File: src/rtl/imm_lut_encoder.sv
// Reverse-lookup table: 16 software-loadable entries searched one per cycle for the lowest
// index that holds a requested value; also offers a combinational forward read.
module imm_lut_encoder #(
    parameter int PC_width = 8
) (
    input  logic                Clk,
    input  logic                Reset,
    input  logic                wr_en,
    input  logic [3:0]          wr_addr,
    input  logic [PC_width-1:0] wr_data,
    output logic                wr_ready,
    input  logic [3:0]          rd_addr,
    output logic [PC_width-1:0] rd_data,
    input  logic                req_valid,
    input  logic [PC_width-1:0] req_value,
    output logic                req_ready,
    output logic                resp_valid,
    input  logic                resp_ready,
    output logic                resp_hit,
    output logic [3:0]          resp_index
);

    typedef enum logic [1:0] {IDLE, SCAN, DONE} state_t;

    state_t              state, state_next;
    logic [PC_width-1:0] lut [16];
    logic [PC_width-1:0] key;
    logic [3:0]          counter;
    logic                match;

    function automatic logic [PC_width-1:0] reset_entry(input logic [3:0] idx);
        logic [7:0] v;
        case (idx)
            4'd0:    v = 8'h34;
            4'd1:    v = 8'h01;
            4'd2:    v = 8'h34;
            4'd3:    v = 8'h40;
            4'd4:    v = 8'h07;
            4'd5:    v = 8'h16;
            4'd6:    v = 8'h22;
            4'd7:    v = 8'h07;
            4'd8:    v = 8'h37;
            4'd9:    v = 8'h4A;
            4'd10:   v = 8'h56;
            4'd11:   v = 8'h68;
            4'd12:   v = 8'h72;
            4'd13:   v = 8'h7E;
            4'd14:   v = 8'h8B;
            default: v = 8'h01;
        endcase
        return PC_width'(v);
    endfunction

    assign rd_data = lut[rd_addr];
    assign match   = (lut[counter] == key);

    always_ff @(posedge Clk) begin
        if (Reset) begin
            state      <= IDLE;
            key        <= '0;
            counter    <= '0;
            resp_hit   <= 1'b0;
            resp_index <= 4'h0;
            for (int i = 0; i < 16; i++) begin
                lut[i] <= reset_entry(4'(i));
            end
        end else begin
            state <= state_next;
            // Writes only land in IDLE, so a running scan always sees a frozen table.
            if (wr_en && state == IDLE) begin
                lut[wr_addr] <= wr_data;
            end
            if (state == IDLE && req_valid) begin
                key     <= req_value;
                counter <= 4'h0;
            end
            if (state == SCAN) begin
                if (match) begin
                    resp_hit   <= 1'b1;
                    resp_index <= counter;
                end else if (counter == 4'hF) begin
                    resp_hit   <= 1'b0;
                    resp_index <= 4'hF;
                end else begin
                    counter <= counter + 4'h1;
                end
            end
        end
    end

    always_comb begin
        state_next = state;
        wr_ready   = 1'b0;
        req_ready  = 1'b0;
        resp_valid = 1'b0;
        case (state)
            IDLE: begin
                wr_ready  = 1'b1;
                req_ready = 1'b1;
                if (req_valid) state_next = SCAN;
            end
            SCAN: begin
                if (match || counter == 4'hF) state_next = DONE;
            end
            DONE: begin
                resp_valid = 1'b1;
                if (resp_ready) state_next = IDLE;
            end
            default: state_next = IDLE;
        endcase
    end

endmodule

File: config.mk
export PLATFORM = ihp-sg13g2
export DESIGN_NAME = imm_lut_encoder
export DESIGN_NICKNAME = d
export VERILOG_FILES = /design/src/rtl/imm_lut_encoder.sv
export SDC_FILE = /design/constraint.sdc
export NUM_CORES = 1
export LEC_CHECK = 0
export ABC_AREA = 1
export BUFFER_PORTS_ARGS = -buffer_cell sg13g2_buf_2
export CAP_MARGIN = 15
export CORE_MARGIN = 22
export CORE_UTILIZATION = 40
export CTS_BUF_LIST = sg13g2_buf_4 sg13g2_buf_8
export CTS_CLUSTER_DIAMETER = 150
export DETAILED_ROUTE_END_ITERATION = 12
export PLACE_DENSITY_LB_ADDON = 0.12
export SETUP_SLACK_MARGIN = 0.1
export SLEW_MARGIN = 15
export SYNTH_ARGS = -nofsm -noshare
export SYNTH_HDL_FRONTEND = slang
export SYNTH_SLANG_ARGS = --single-unit
export TNS_END_PERCENT = 20
File: constraint.sdc
create_clock -name Clk -period 4 [get_ports Clk]
set_input_delay 0.6 -clock Clk [delete_from_list [all_inputs] [get_ports Clk]]
set_output_delay 0.6 -clock Clk [all_outputs]
set_load 0.02 [all_outputs]
==> results of run 1 <==
==> cell usage after synthesis <==
cell type  instances
nor2_1            55
and3_1             1
nand3b_1           3
nor2_2            24
xnor2_1            5
buf_4              4
nor3_1             7
nand3_1          121
nand2_1          240
dfrbpq_1         147
a221oi_1           1
buf_1             42
nor2b_2            2
nand2_2           23
and2_1             2
a21oi_1           99
nor2b_1           13
nand2b_1           6
inv_2              5
buf_2             10
inv_8              3
tiehi              1
o21ai_1          156
buf_16             4
buf_8              5
a22oi_1           53
inv_1            123
==> critical path: stages <==
cell     delay, ps
buf_2           60
buf_1          150
buf_1          190
buf_1          210
a21oi_1        120
o21ai_1         70
nand3_1        130
nand3_1         70
o21ai_1         90
buf_2          130
==> worst min path at each step <==
stage               slack [ps]    endpoint  cells past startpoint  startpoint
floorplan                  270  lut[14][2]                      2  lut[14][2]
global placement           280   lut[1][3]                      2   lut[1][3]
detailed placement         280   lut[1][6]                      2   lut[1][6]
CTS                        290   lut[1][6]                      2   lut[1][6]
global route               310   lut[1][5]                      2   lut[1][5]
finish                     290   lut[9][0]                      2   lut[9][0]
==> cell families (layout without fill, tap and decap cells) <==
group | Yosys count | after routing | share of synthesized area
other | 1 | 147 | 0.000460
flip-flops | 147 | 147 | 0.456
AO/OA/AOI/OAI | 309 | 309 | 0.184
buffers and inverters | 196 | 324 | 0.0959
XOR/XNOR | 5 | 5 | 0.00460
AND/OR/NAND/NOR | 497 | 497 | 0.259
==> cell type report <==
cell class	instances	area [sq um]
timing repair buffer	131	1030
fill	2485	20600
tie	147	1070
sequential	147	7200
inverter	131	760
clock buffer	49	1160
clock inverter	13	70.8
multi-input combinational	811	7060
==> report_power, final <==
part           internal [W]  switching [W]
sequential          0.00195      0.0000126
clock              0.000905       0.000490
combinational     0.0000900       0.000221
==> through the flow <==
stage                     utilization  total power, W
after CTS                       0.471         0.00369
after global placement          0.439         0.00229
after global routing            0.471         0.00380
final                           0.471         0.00367
after floorplan                     -         0.00219
after detailed placement        0.439         0.00229
==> cell usage in the layout, fill, tap and decap left out, drive strengths merged <==
cell type,count
nand3b,3
a221oi,1
dfrbpq,147
and3,1
nor3,7
a21oi,99
inv,144
nand3,121
nand2,263
xnor2,5
tiehi,147
o21ai,156
nand2b,6
and2,2
buf,180
nor2,79
nor2b,15
a22oi,53
==> per-layer routing <==
layer,up-vias,wire [um],global-route usage
Metal1,4340,-,-
Metal2,3895,20200,0.228
Metal3,285,18600,0.151
Metal4,2,2480,0.00366
Metal5,-,29,0
==> sequential cells by signal (all words and copies together) (netlist names) <==
| signal | count |
|---|---|
| counter | 4 |
| key | 8 |
| lut | 128 |
| resp_hit | 1 |
| resp_index | 4 |
| state | 2 |
==> reports/qor.txt, run 1 <==
Status: finished with violations
Failing checks: max-fanout violations
Distinct cell type count after synthesis: 27
Die height: 243 um
WL final: 41,300 um
TritonCTS buffer count: 49
Post-synth top area share: 0.456
LEAKAGE: 1340 nW
Seq cells post-synth: 147
Reg2Reg Capture Point: state[1]
ANT cells: 0
Clock Sinks: 147
DR vias: 8,522
Layout area overhead: 16.2%
Post-DP HPWL: 33,200 um
Critical path type: input pin to output pin
CTS Hold Buffers Added: 0
Final net count: 1,447
Number of top-level pins: 45
Reg-to-Reg Start: counter[0]
Drt pass-1 iters: 5
Routed Antenna Nets: 0
Initial Util: 0.405
Setup TNS: 0 ps
Setup-failing EPs final: 0
Slew HR: 0.852
DR vias/cell: 5.96
Final Non-Filler Cells: 1,429
TritonCTS clock tree: built
Post-CTS Resized: 0
Yosys Warn Count: 1
Clock latency on the worst-skew pair: 310 ps
Yosys top cell by area: dfrbpq_1
Pre-CTS WS: 1600 ps
Number of tapcells: 0
Kind of end point of the critical path: output pin
Unrepaired setup endpoints after global routing: no
Routed WL per cell: 28.9 um
Global Route Usage Sum: 0.0935
Syn Inst Count: 1,155
Clk buf depth: 3
First-pass GRT wire length: 61,100 um
Post-CTS setup buffers: 0
Final period util: 0.601
Area post-placement: 0.0171 sq mm
Critical path arrival: 1800 ps
Final min period: 2400 ps
Max-fanout violation count: 1
Initial drt markers: 515
Cell area after synthesis: 0.0158 sq mm
R2R depth: 18
CTS Root Cell: buf_8
Slew @ Worst Pin: 371 ps
Worst setup endpoint: rd_data[3]
Reg clk slew, reported paths: 20 ps
H-tree Lvls: 5
Skew final: 8.72 ps
Crit path from: rd_addr[2]
FF-to-FF setup slack: 1720 ps
Placed cell count: 1,367
CP startpoint kind: input pin
Die ar.: 0.0589 sq mm
PnR worst setup slack: 1600 ps
Worst vdd ir: 4810 uV
Worst Path Required: 3400 ps
Fmax: 416 MHz
Initial antenna violation count: 0
Maxcap violations: 0
Finished Cell Area: 0.0183 sq mm
Area contributors post-synth: dfrbpq_1, nand2_1, o21ai_1, nand3_1, a21oi_1
DIE WIDTH: 243 um
Worst Hold Class: flip-flop to flip-flop
Core area: 0.0390 sq mm
Register area share after synthesis: 0.456
Vias in the first global route: 8,440
Fraction of layout cells with a size suffix above 1: 0.105
Post-Synthesis Mean Instance Area: 13.7 sq um
Power per cell area: 200 mW/mm^2
Largest net degree at the start of global routing: 17
Worst hold margin: 288 ps
Crit-path max FO: 8
Core Rows: 52
Port Buffers: 44
DRC Markers: 0
Placer Congestion: 0.535
Fin. Hold Viols: 0
Pins Over Slew Limit: 0
Gr ovfl total: 0
(Power assumes the default switching activity.)
==> inputs of run 2 (changes only) <==
--- a/config.mk
+++ b/config.mk
@@ -5,7 +5,7 @@
 export SDC_FILE = /design/constraint.sdc
 export NUM_CORES = 1
 export LEC_CHECK = 0
-export ABC_AREA = 1
+export ABC_AREA = 0
 export BUFFER_PORTS_ARGS = -buffer_cell sg13g2_buf_2
 export CAP_MARGIN = 15
 export CORE_MARGIN = 22
==> constraint.sdc (replaced) <==
create_clock -name Clk -period 2.1 [get_ports Clk]
set_input_delay 0.315 -clock Clk [delete_from_list [all_inputs] [get_ports Clk]]
set_output_delay 0.315 -clock Clk [all_outputs]
set_load 0.02 [all_outputs]
==> run 2 against run 1 <==
The run still ends with max-fanout violations unresolved. Routed wire length shrank 18%. Sequential share of layout area grew 1.1 points. Sequential power grew 91%. Power grew 86%. Final area shrank 2.8%. First-iteration DRC count shrank 40%. Core utilization grew 0.61 points. Critical path depth is the same. Via count shrank 24%. Critical endpoint is now state[1]. Highest routed layer is now Metal4.
==> reports/qor.txt, run 2 <==
Status: finished with violations
Failing checks: max-fanout violations
DIE WIDTH: 238 um
CP startpoint kind: flip-flop
Largest register by flop count: lut
Worst vdd ir: 6190 uV
Die height: 238 um
H-tree Lvls: 5
Reg-to-Reg Start: counter[2]
Core area: 0.0374 sq mm
Post-synth top area share: 0.477
Final period util: 0.890
Final min period: 1870 ps
Commonest non-fill, non-tap cell in the layout: tiehi
Crit path from: counter[2]
DR vias/cell: 6.19
Critical path type: flip-flop to flip-flop
CTS Hold Buffers Added: 0
Worst Hold Class: input pin to flip-flop
TritonCTS buffer count: 49
Power per cell area: 383 mW/mm^2
Initial drt markers: 311
Comb pwr share: 0.064
Worst Path Required: 2260 ps
Initial antenna violation count: 0
Slew @ Worst Pin: 497 ps
Pins Over Slew Limit: 0
P_sw: 0.00119 W
Max-fanout violation count: 1
Seq pwr share: 0.548
Post-Synthesis Mean Instance Area: 19.6 sq um
Syn Inst Count: 769
Slew HR: 0.802
LEAKAGE: 1320 nW
Commonest cells in the netlist: dfrbpq_1, nand2_1, o21ai_1
Largest regs: lut: 128 flops, key: 8 flops
Clock share of power: 0.388
Placer Congestion: 0.505
Pint: 0.00564 W
Drt pass-1 iters: 4
CTS Root Cell: buf_8
Initial Util: 0.403
Ys flop type: dfrbpq_1
Die ar.: 0.0567 sq mm
Metal3 WL: 16,100 um
Reg clk slew, reported paths: 30 ps
Yosys top cell by area: dfrbpq_1
Critical path arrival: 2030 ps
Clock latency on the worst-skew pair: 310 ps
Max reg flops: 128
TritonCTS clock tree: built
Metal4 WL post-DR: 781 um
DRT Metal2 WL: 17,100 um
Cell area after synthesis: 0.0151 sq mm
Unrepaired setup endpoints after global routing: yes
Seq cells post-synth: 147
Clk buf depth: 3
Number of tapcells: 0
Min-delay src: req_value[3]
Area contributors post-synth: dfrbpq_1, mux4_1, o21ai_1, nand2_1, mux2_1
First-pass GRT wire length: 50,600 um
Tot Pwr: 0.00683 W
Kind of end point of the critical path: flip-flop
Global Route Usage Sum: 0.0799
ANT cells: 0
Setup-failing EPs final: 0
Core Rows: 51
DRC Markers: 0
# fillers: 2,174
Setup TNS: 0 ps
Number of top-level pins: 45
Largest net degree at the start of global routing: 17
Register area share after synthesis: 0.477
Yosys Warn Count: 1
Fraction of layout cells with a size suffix above 1: 0.126
Sw frac: 0.175
Most frequent cells in the layout: tiehi, dfrbpq_1, nand2_1
Maxcap violations: 0
Gr ovfl total: 0
Distinct cell type count after synthesis: 37
Post-DP HPWL: 26,000 um
Port Buffers: 44
Skew final: 12.2 ps
Crit-path max FO: 8
Fmax: 535 MHz
Vias in the first global route: 6,757
Fin. Hold Viols: 0
Routed WL per cell: 32.6 um
Top-count cell post-synth: dfrbpq_1
Final net count: 1,060
DR vias: 6,447
Clock Sinks: 147
Routed Antenna Nets: 0
WL final: 33,900 um
Layout area overhead: 18.2%
==> run 2: cell count changes after synthesis, moves of 23 or more <==
cell and delta:
mux4_1 +69, inv_1 -109, o21ai_1 -40, nor2_2 -23, nor2_1 -39, mux2_1 +36, a21oi_1 -50, a22oi_1 -51
nand2_1 -121, nor3_1 +27, buf_1 +24, nand3_1 -88
==> run 2: worst max-delay path, stage by stage (launching register included) <==
cell	delay, ps
dfrbpq_1	200
buf_8	110
buf_8	110
mux4_1	240
mux4_1	210
xnor2_1	80
nand3_1	160
nor4_2	230
and2_2	190
nand2_2	60
a221oi_1	120
==> run 2: cells by family (layout without fill, tap and decap cells) <==
logic type,Yosys count,count (layout),synth area share
mux,105,105,0.218
simple gates,237,237,0.129
other cells,1,147,0.000481
xor+xnor,9,9,0.00866
compound gates,173,173,0.106
buf+inv,97,224,0.0604
flops,147,147,0.477
==> run 2: final timing paths <==
kind / cells after the start / slack [ps] / endpoint
worst max-delay path: 10 / 230 / state[1]
worst max register to register: 10 / 230 / state[1]
worst min-delay path: 3 / 180 / key[3]
worst min register to register: 2 / 310 / lut[12][7]
==> run 2: cell type report <==
type                    count  area [sq um]  share of cell area
clock buffers              49          1160              0.0648
clock inverters            13          70.8             0.00397
inverters                  16          94.3             0.00529
multi-input cells         524          6970               0.391
flip-flops and latches    147          7200               0.404
tie cells                 147          1070              0.0598
repair buffers            146          1270              0.0713
==> run 2: layer usage <==
layer,share of wire,global-route usage,vias up
Metal1,-,-,3344
Metal2,0.50,0.187,2990
Metal3,0.47,0.137,113
Metal4,0.023,0.00107,0
Metal5,0,0,-
==> run 2: stage by stage <==
step	hold WS, ps	utilization	instances	instance area, sq um	worst slack (ps)
final	176	0.477	1042	17800	231
after global routing	125	0.477	1042	17800	80.2
after CTS	161	0.476	1040	17800	178
after detailed placement	297	0.443	978	16600	187
after global placement	298	0.443	978	16600	222
after floorplan	276	-	915	16100	423
==> run 2: repair_timing <==
| item | 4_1_cts | 5_1_grt |
|---|---|---|
| resized for setup | 0 | 7 |
| setup endpoints to repair | 0 | 9 |
| hold endpoints to repair | 0 | 0 |
| setup buffers | 0 | 2 |
==> run 2: power by group through the flow <==
| stage | logic [W] | registers, W | clock network (W) |
|---|---|---|---|
| floorplan | 0.000322 | 0.00376 | 0 |
| CTS | 0.000434 | 0.00375 | 0.00267 |
| detailed placement | 0.000432 | 0.00377 | 0 |
| global placement | 0.000434 | 0.00378 | 0 |
| global route | 0.000477 | 0.00375 | 0.00281 |
| finish | 0.000438 | 0.00375 | 0.00265 |
==> inputs of run 3 (changes only) <==
--- a/config.mk
+++ b/config.mk
@@ -11,7 +11,7 @@
 export CORE_MARGIN = 22
 export CORE_UTILIZATION = 40
 export CTS_BUF_LIST = sg13g2_buf_4 sg13g2_buf_8
-export CTS_CLUSTER_DIAMETER = 150
+export CTS_CLUSTER_DIAMETER = 120
 export DETAILED_ROUTE_END_ITERATION = 12
 export PLACE_DENSITY_LB_ADDON = 0.12
 export SETUP_SLACK_MARGIN = 0.1
==> constraint.sdc (replaced) <==
create_clock -name Clk -period 1.9 [get_ports Clk]
set_input_delay 0.285 -clock Clk [delete_from_list [all_inputs] [get_ports Clk]]
set_output_delay 0.285 -clock Clk [all_outputs]
set_load 0.02 [all_outputs]
==> run 3 against run 2 <==
The run still ends with max-fanout violations unresolved. First-iteration DRC count is 17% lower. Register-to-register slack worse by 80 ps. Global-route usage is 0.099 points lower. Non-clock buffer count is 11 higher. Maximum frequency is 6.7% higher. Worst setup slack worse by 83 ps. Sequential cell count stayed put. Sequential power is 10% higher. Largest cell class unchanged. Die area stayed put.
==> reports/qor.txt, run 3 (synthesized netlist as in run 2, its figures left out) <==
Routed Antenna Nets: 0
Port Buffers: 44
Crit-path max FO: 8
Number of tapcells: 0
Most frequent cells in the layout: tiehi, dfrbpq_1, nand2_1
WL final: 33,600 um
Gr ovfl total: 0
Worst setup endpoint: counter[0]
Max-fanout violation count: 1
Final period util: 0.922
Fmax: 571 MHz
H-tree Lvls: 5
TritonCTS buffer count: 49
DIE WIDTH: 238 um
Setup TNS: 0 ps
Crit path from: counter[2]
Global Route Usage Sum: 0.0789
CTS Root Cell: buf_8
Reg-to-Reg Start: counter[2]
Tot Pwr: 0.00754 W
Critical path type: flip-flop to flip-flop
Final net count: 1,071
Worst vdd ir: 6550 uV
ANT cells: 0
Failing checks: max-fanout violations
Reg clk slew, reported paths: 30 ps
Power per cell area: 419 mW/mm^2
DR vias/cell: 6.12
Skew final: 5.50 ps
R2R depth: 10
# fillers: 2,164
Slew HR: 0.811
Fin. Hold Viols: 0
Placer Congestion: 0.499
DRC Markers: 0
Maxcap violations: 0
Die ar.: 0.0567 sq mm
FF-to-FF setup slack: 150 ps
Number of top-level pins: 45
Routed WL per cell: 31.9 um
Commonest non-fill, non-tap cell in the layout: tiehi
Largest regs: lut: 128 flops, key: 8 flops
Slew @ Worst Pin: 473 ps
Worst Hold Class: input pin to flip-flop
TritonCTS clock tree: built
CP startpoint kind: flip-flop
Core Rows: 51
Clock latency on the worst-skew pair: 310 ps
Initial Util: 0.403
Initial drt markers: 258
First-pass GRT wire length: 50,400 um
Fraction of layout cells with a size suffix above 1: 0.126
DR vias: 6,447
Initial antenna violation count: 0
Final min period: 1750 ps
Layout area overhead: 19.4%
Critical path arrival: 1930 ps
LEAKAGE: 1310 nW
Clk buf depth: 3
Drt pass-1 iters: 4
Largest register by flop count: lut
Setup-failing EPs final: 0
Status: finished with violations
Unrepaired setup endpoints after global routing: yes
Clock Sinks: 147
Core area: 0.0374 sq mm
Worst Path Required: 2080 ps
Largest net degree at the start of global routing: 17
Vias in the first global route: 6,740
Max reg flops: 128
Reg2Reg Capture Point: counter[0]
Die height: 238 um
Pins Over Slew Limit: 0
Post-DP HPWL: 26,000 um
Kind of end point of the critical path: flip-flop
-- run 3: timing repair --
action	4_1_cts	5_1_grt
hold buffers	0	0
setup endpoints to repair	11	10
setup buffers	1	4
pin swaps	2	1
resized for setup	11	1
-- run 3: through the flow --
step	setup slack (ps)	std cells	hold slack (ps)	util	cell area, sq um
2_1_floorplan	227	915	276	-	16100
3_3_place_gp	-67.6	986	294	0.447	16700
3_5_place_dp	-62.4	986	297	0.447	16700
4_1_cts	120	1049	128	0.481	18000
5_1_grt	19.4	1053	123	0.482	18000
6_report	147	1053	146	0.482	18000
-- run 3: layout make-up --
class	instances	area [sq um]	area share
timing repair buffer	157	1450	0.0806
sequential	147	7210	0.400
inverter	16	98.0	0.00544
clock buffer	49	1160	0.0642
clock inverter	13	70.8	0.00393
multi-input combinational	524	6970	0.387
tie	147	1070	0.0592
-- run 3: how the worst min path moves through the flow --
stage	from	to	slack [ps]	depth (start not counted)
floorplan	lut[1][2]	lut[1][2]	280	2
global placement	lut[1][1]	lut[1][1]	290	2
detailed placement	lut[6][2]	lut[6][2]	300	2
CTS	wr_data[1]	lut[11][1]	130	3
global route	req_value[1]	key[1]	120	3
finish	req_value[1]	key[1]	150	3
-- run 3: critical path: stages, from the launching register on --
cell,delay [ps]
dfrbpq_2,220
buf_8,110
mux4_1,220
mux4_1,200
xnor2_1,120
nand3_1,180
nor4_2,160
buf_1,120
a21oi_2,110
a21o_1,140
a21oi_1,60
-- run 3: power by group --
part	internal, W	switching [W]
Clock	0.00191	0.00101
Combinational	0.000225	0.000267
Sequential	0.00411	0.0000292
Total	0.00624	0.00130
-- run 3: per-layer routing --
layer	vias up	wire, um	share of wire	global-route usage
Metal1	3370	-	-	-
Metal2	2972	17300	0.52	0.190
Metal4	0	610	0.018	0.000305
Metal5	-	0	0	0
Metal3	105	15600	0.47	0.131
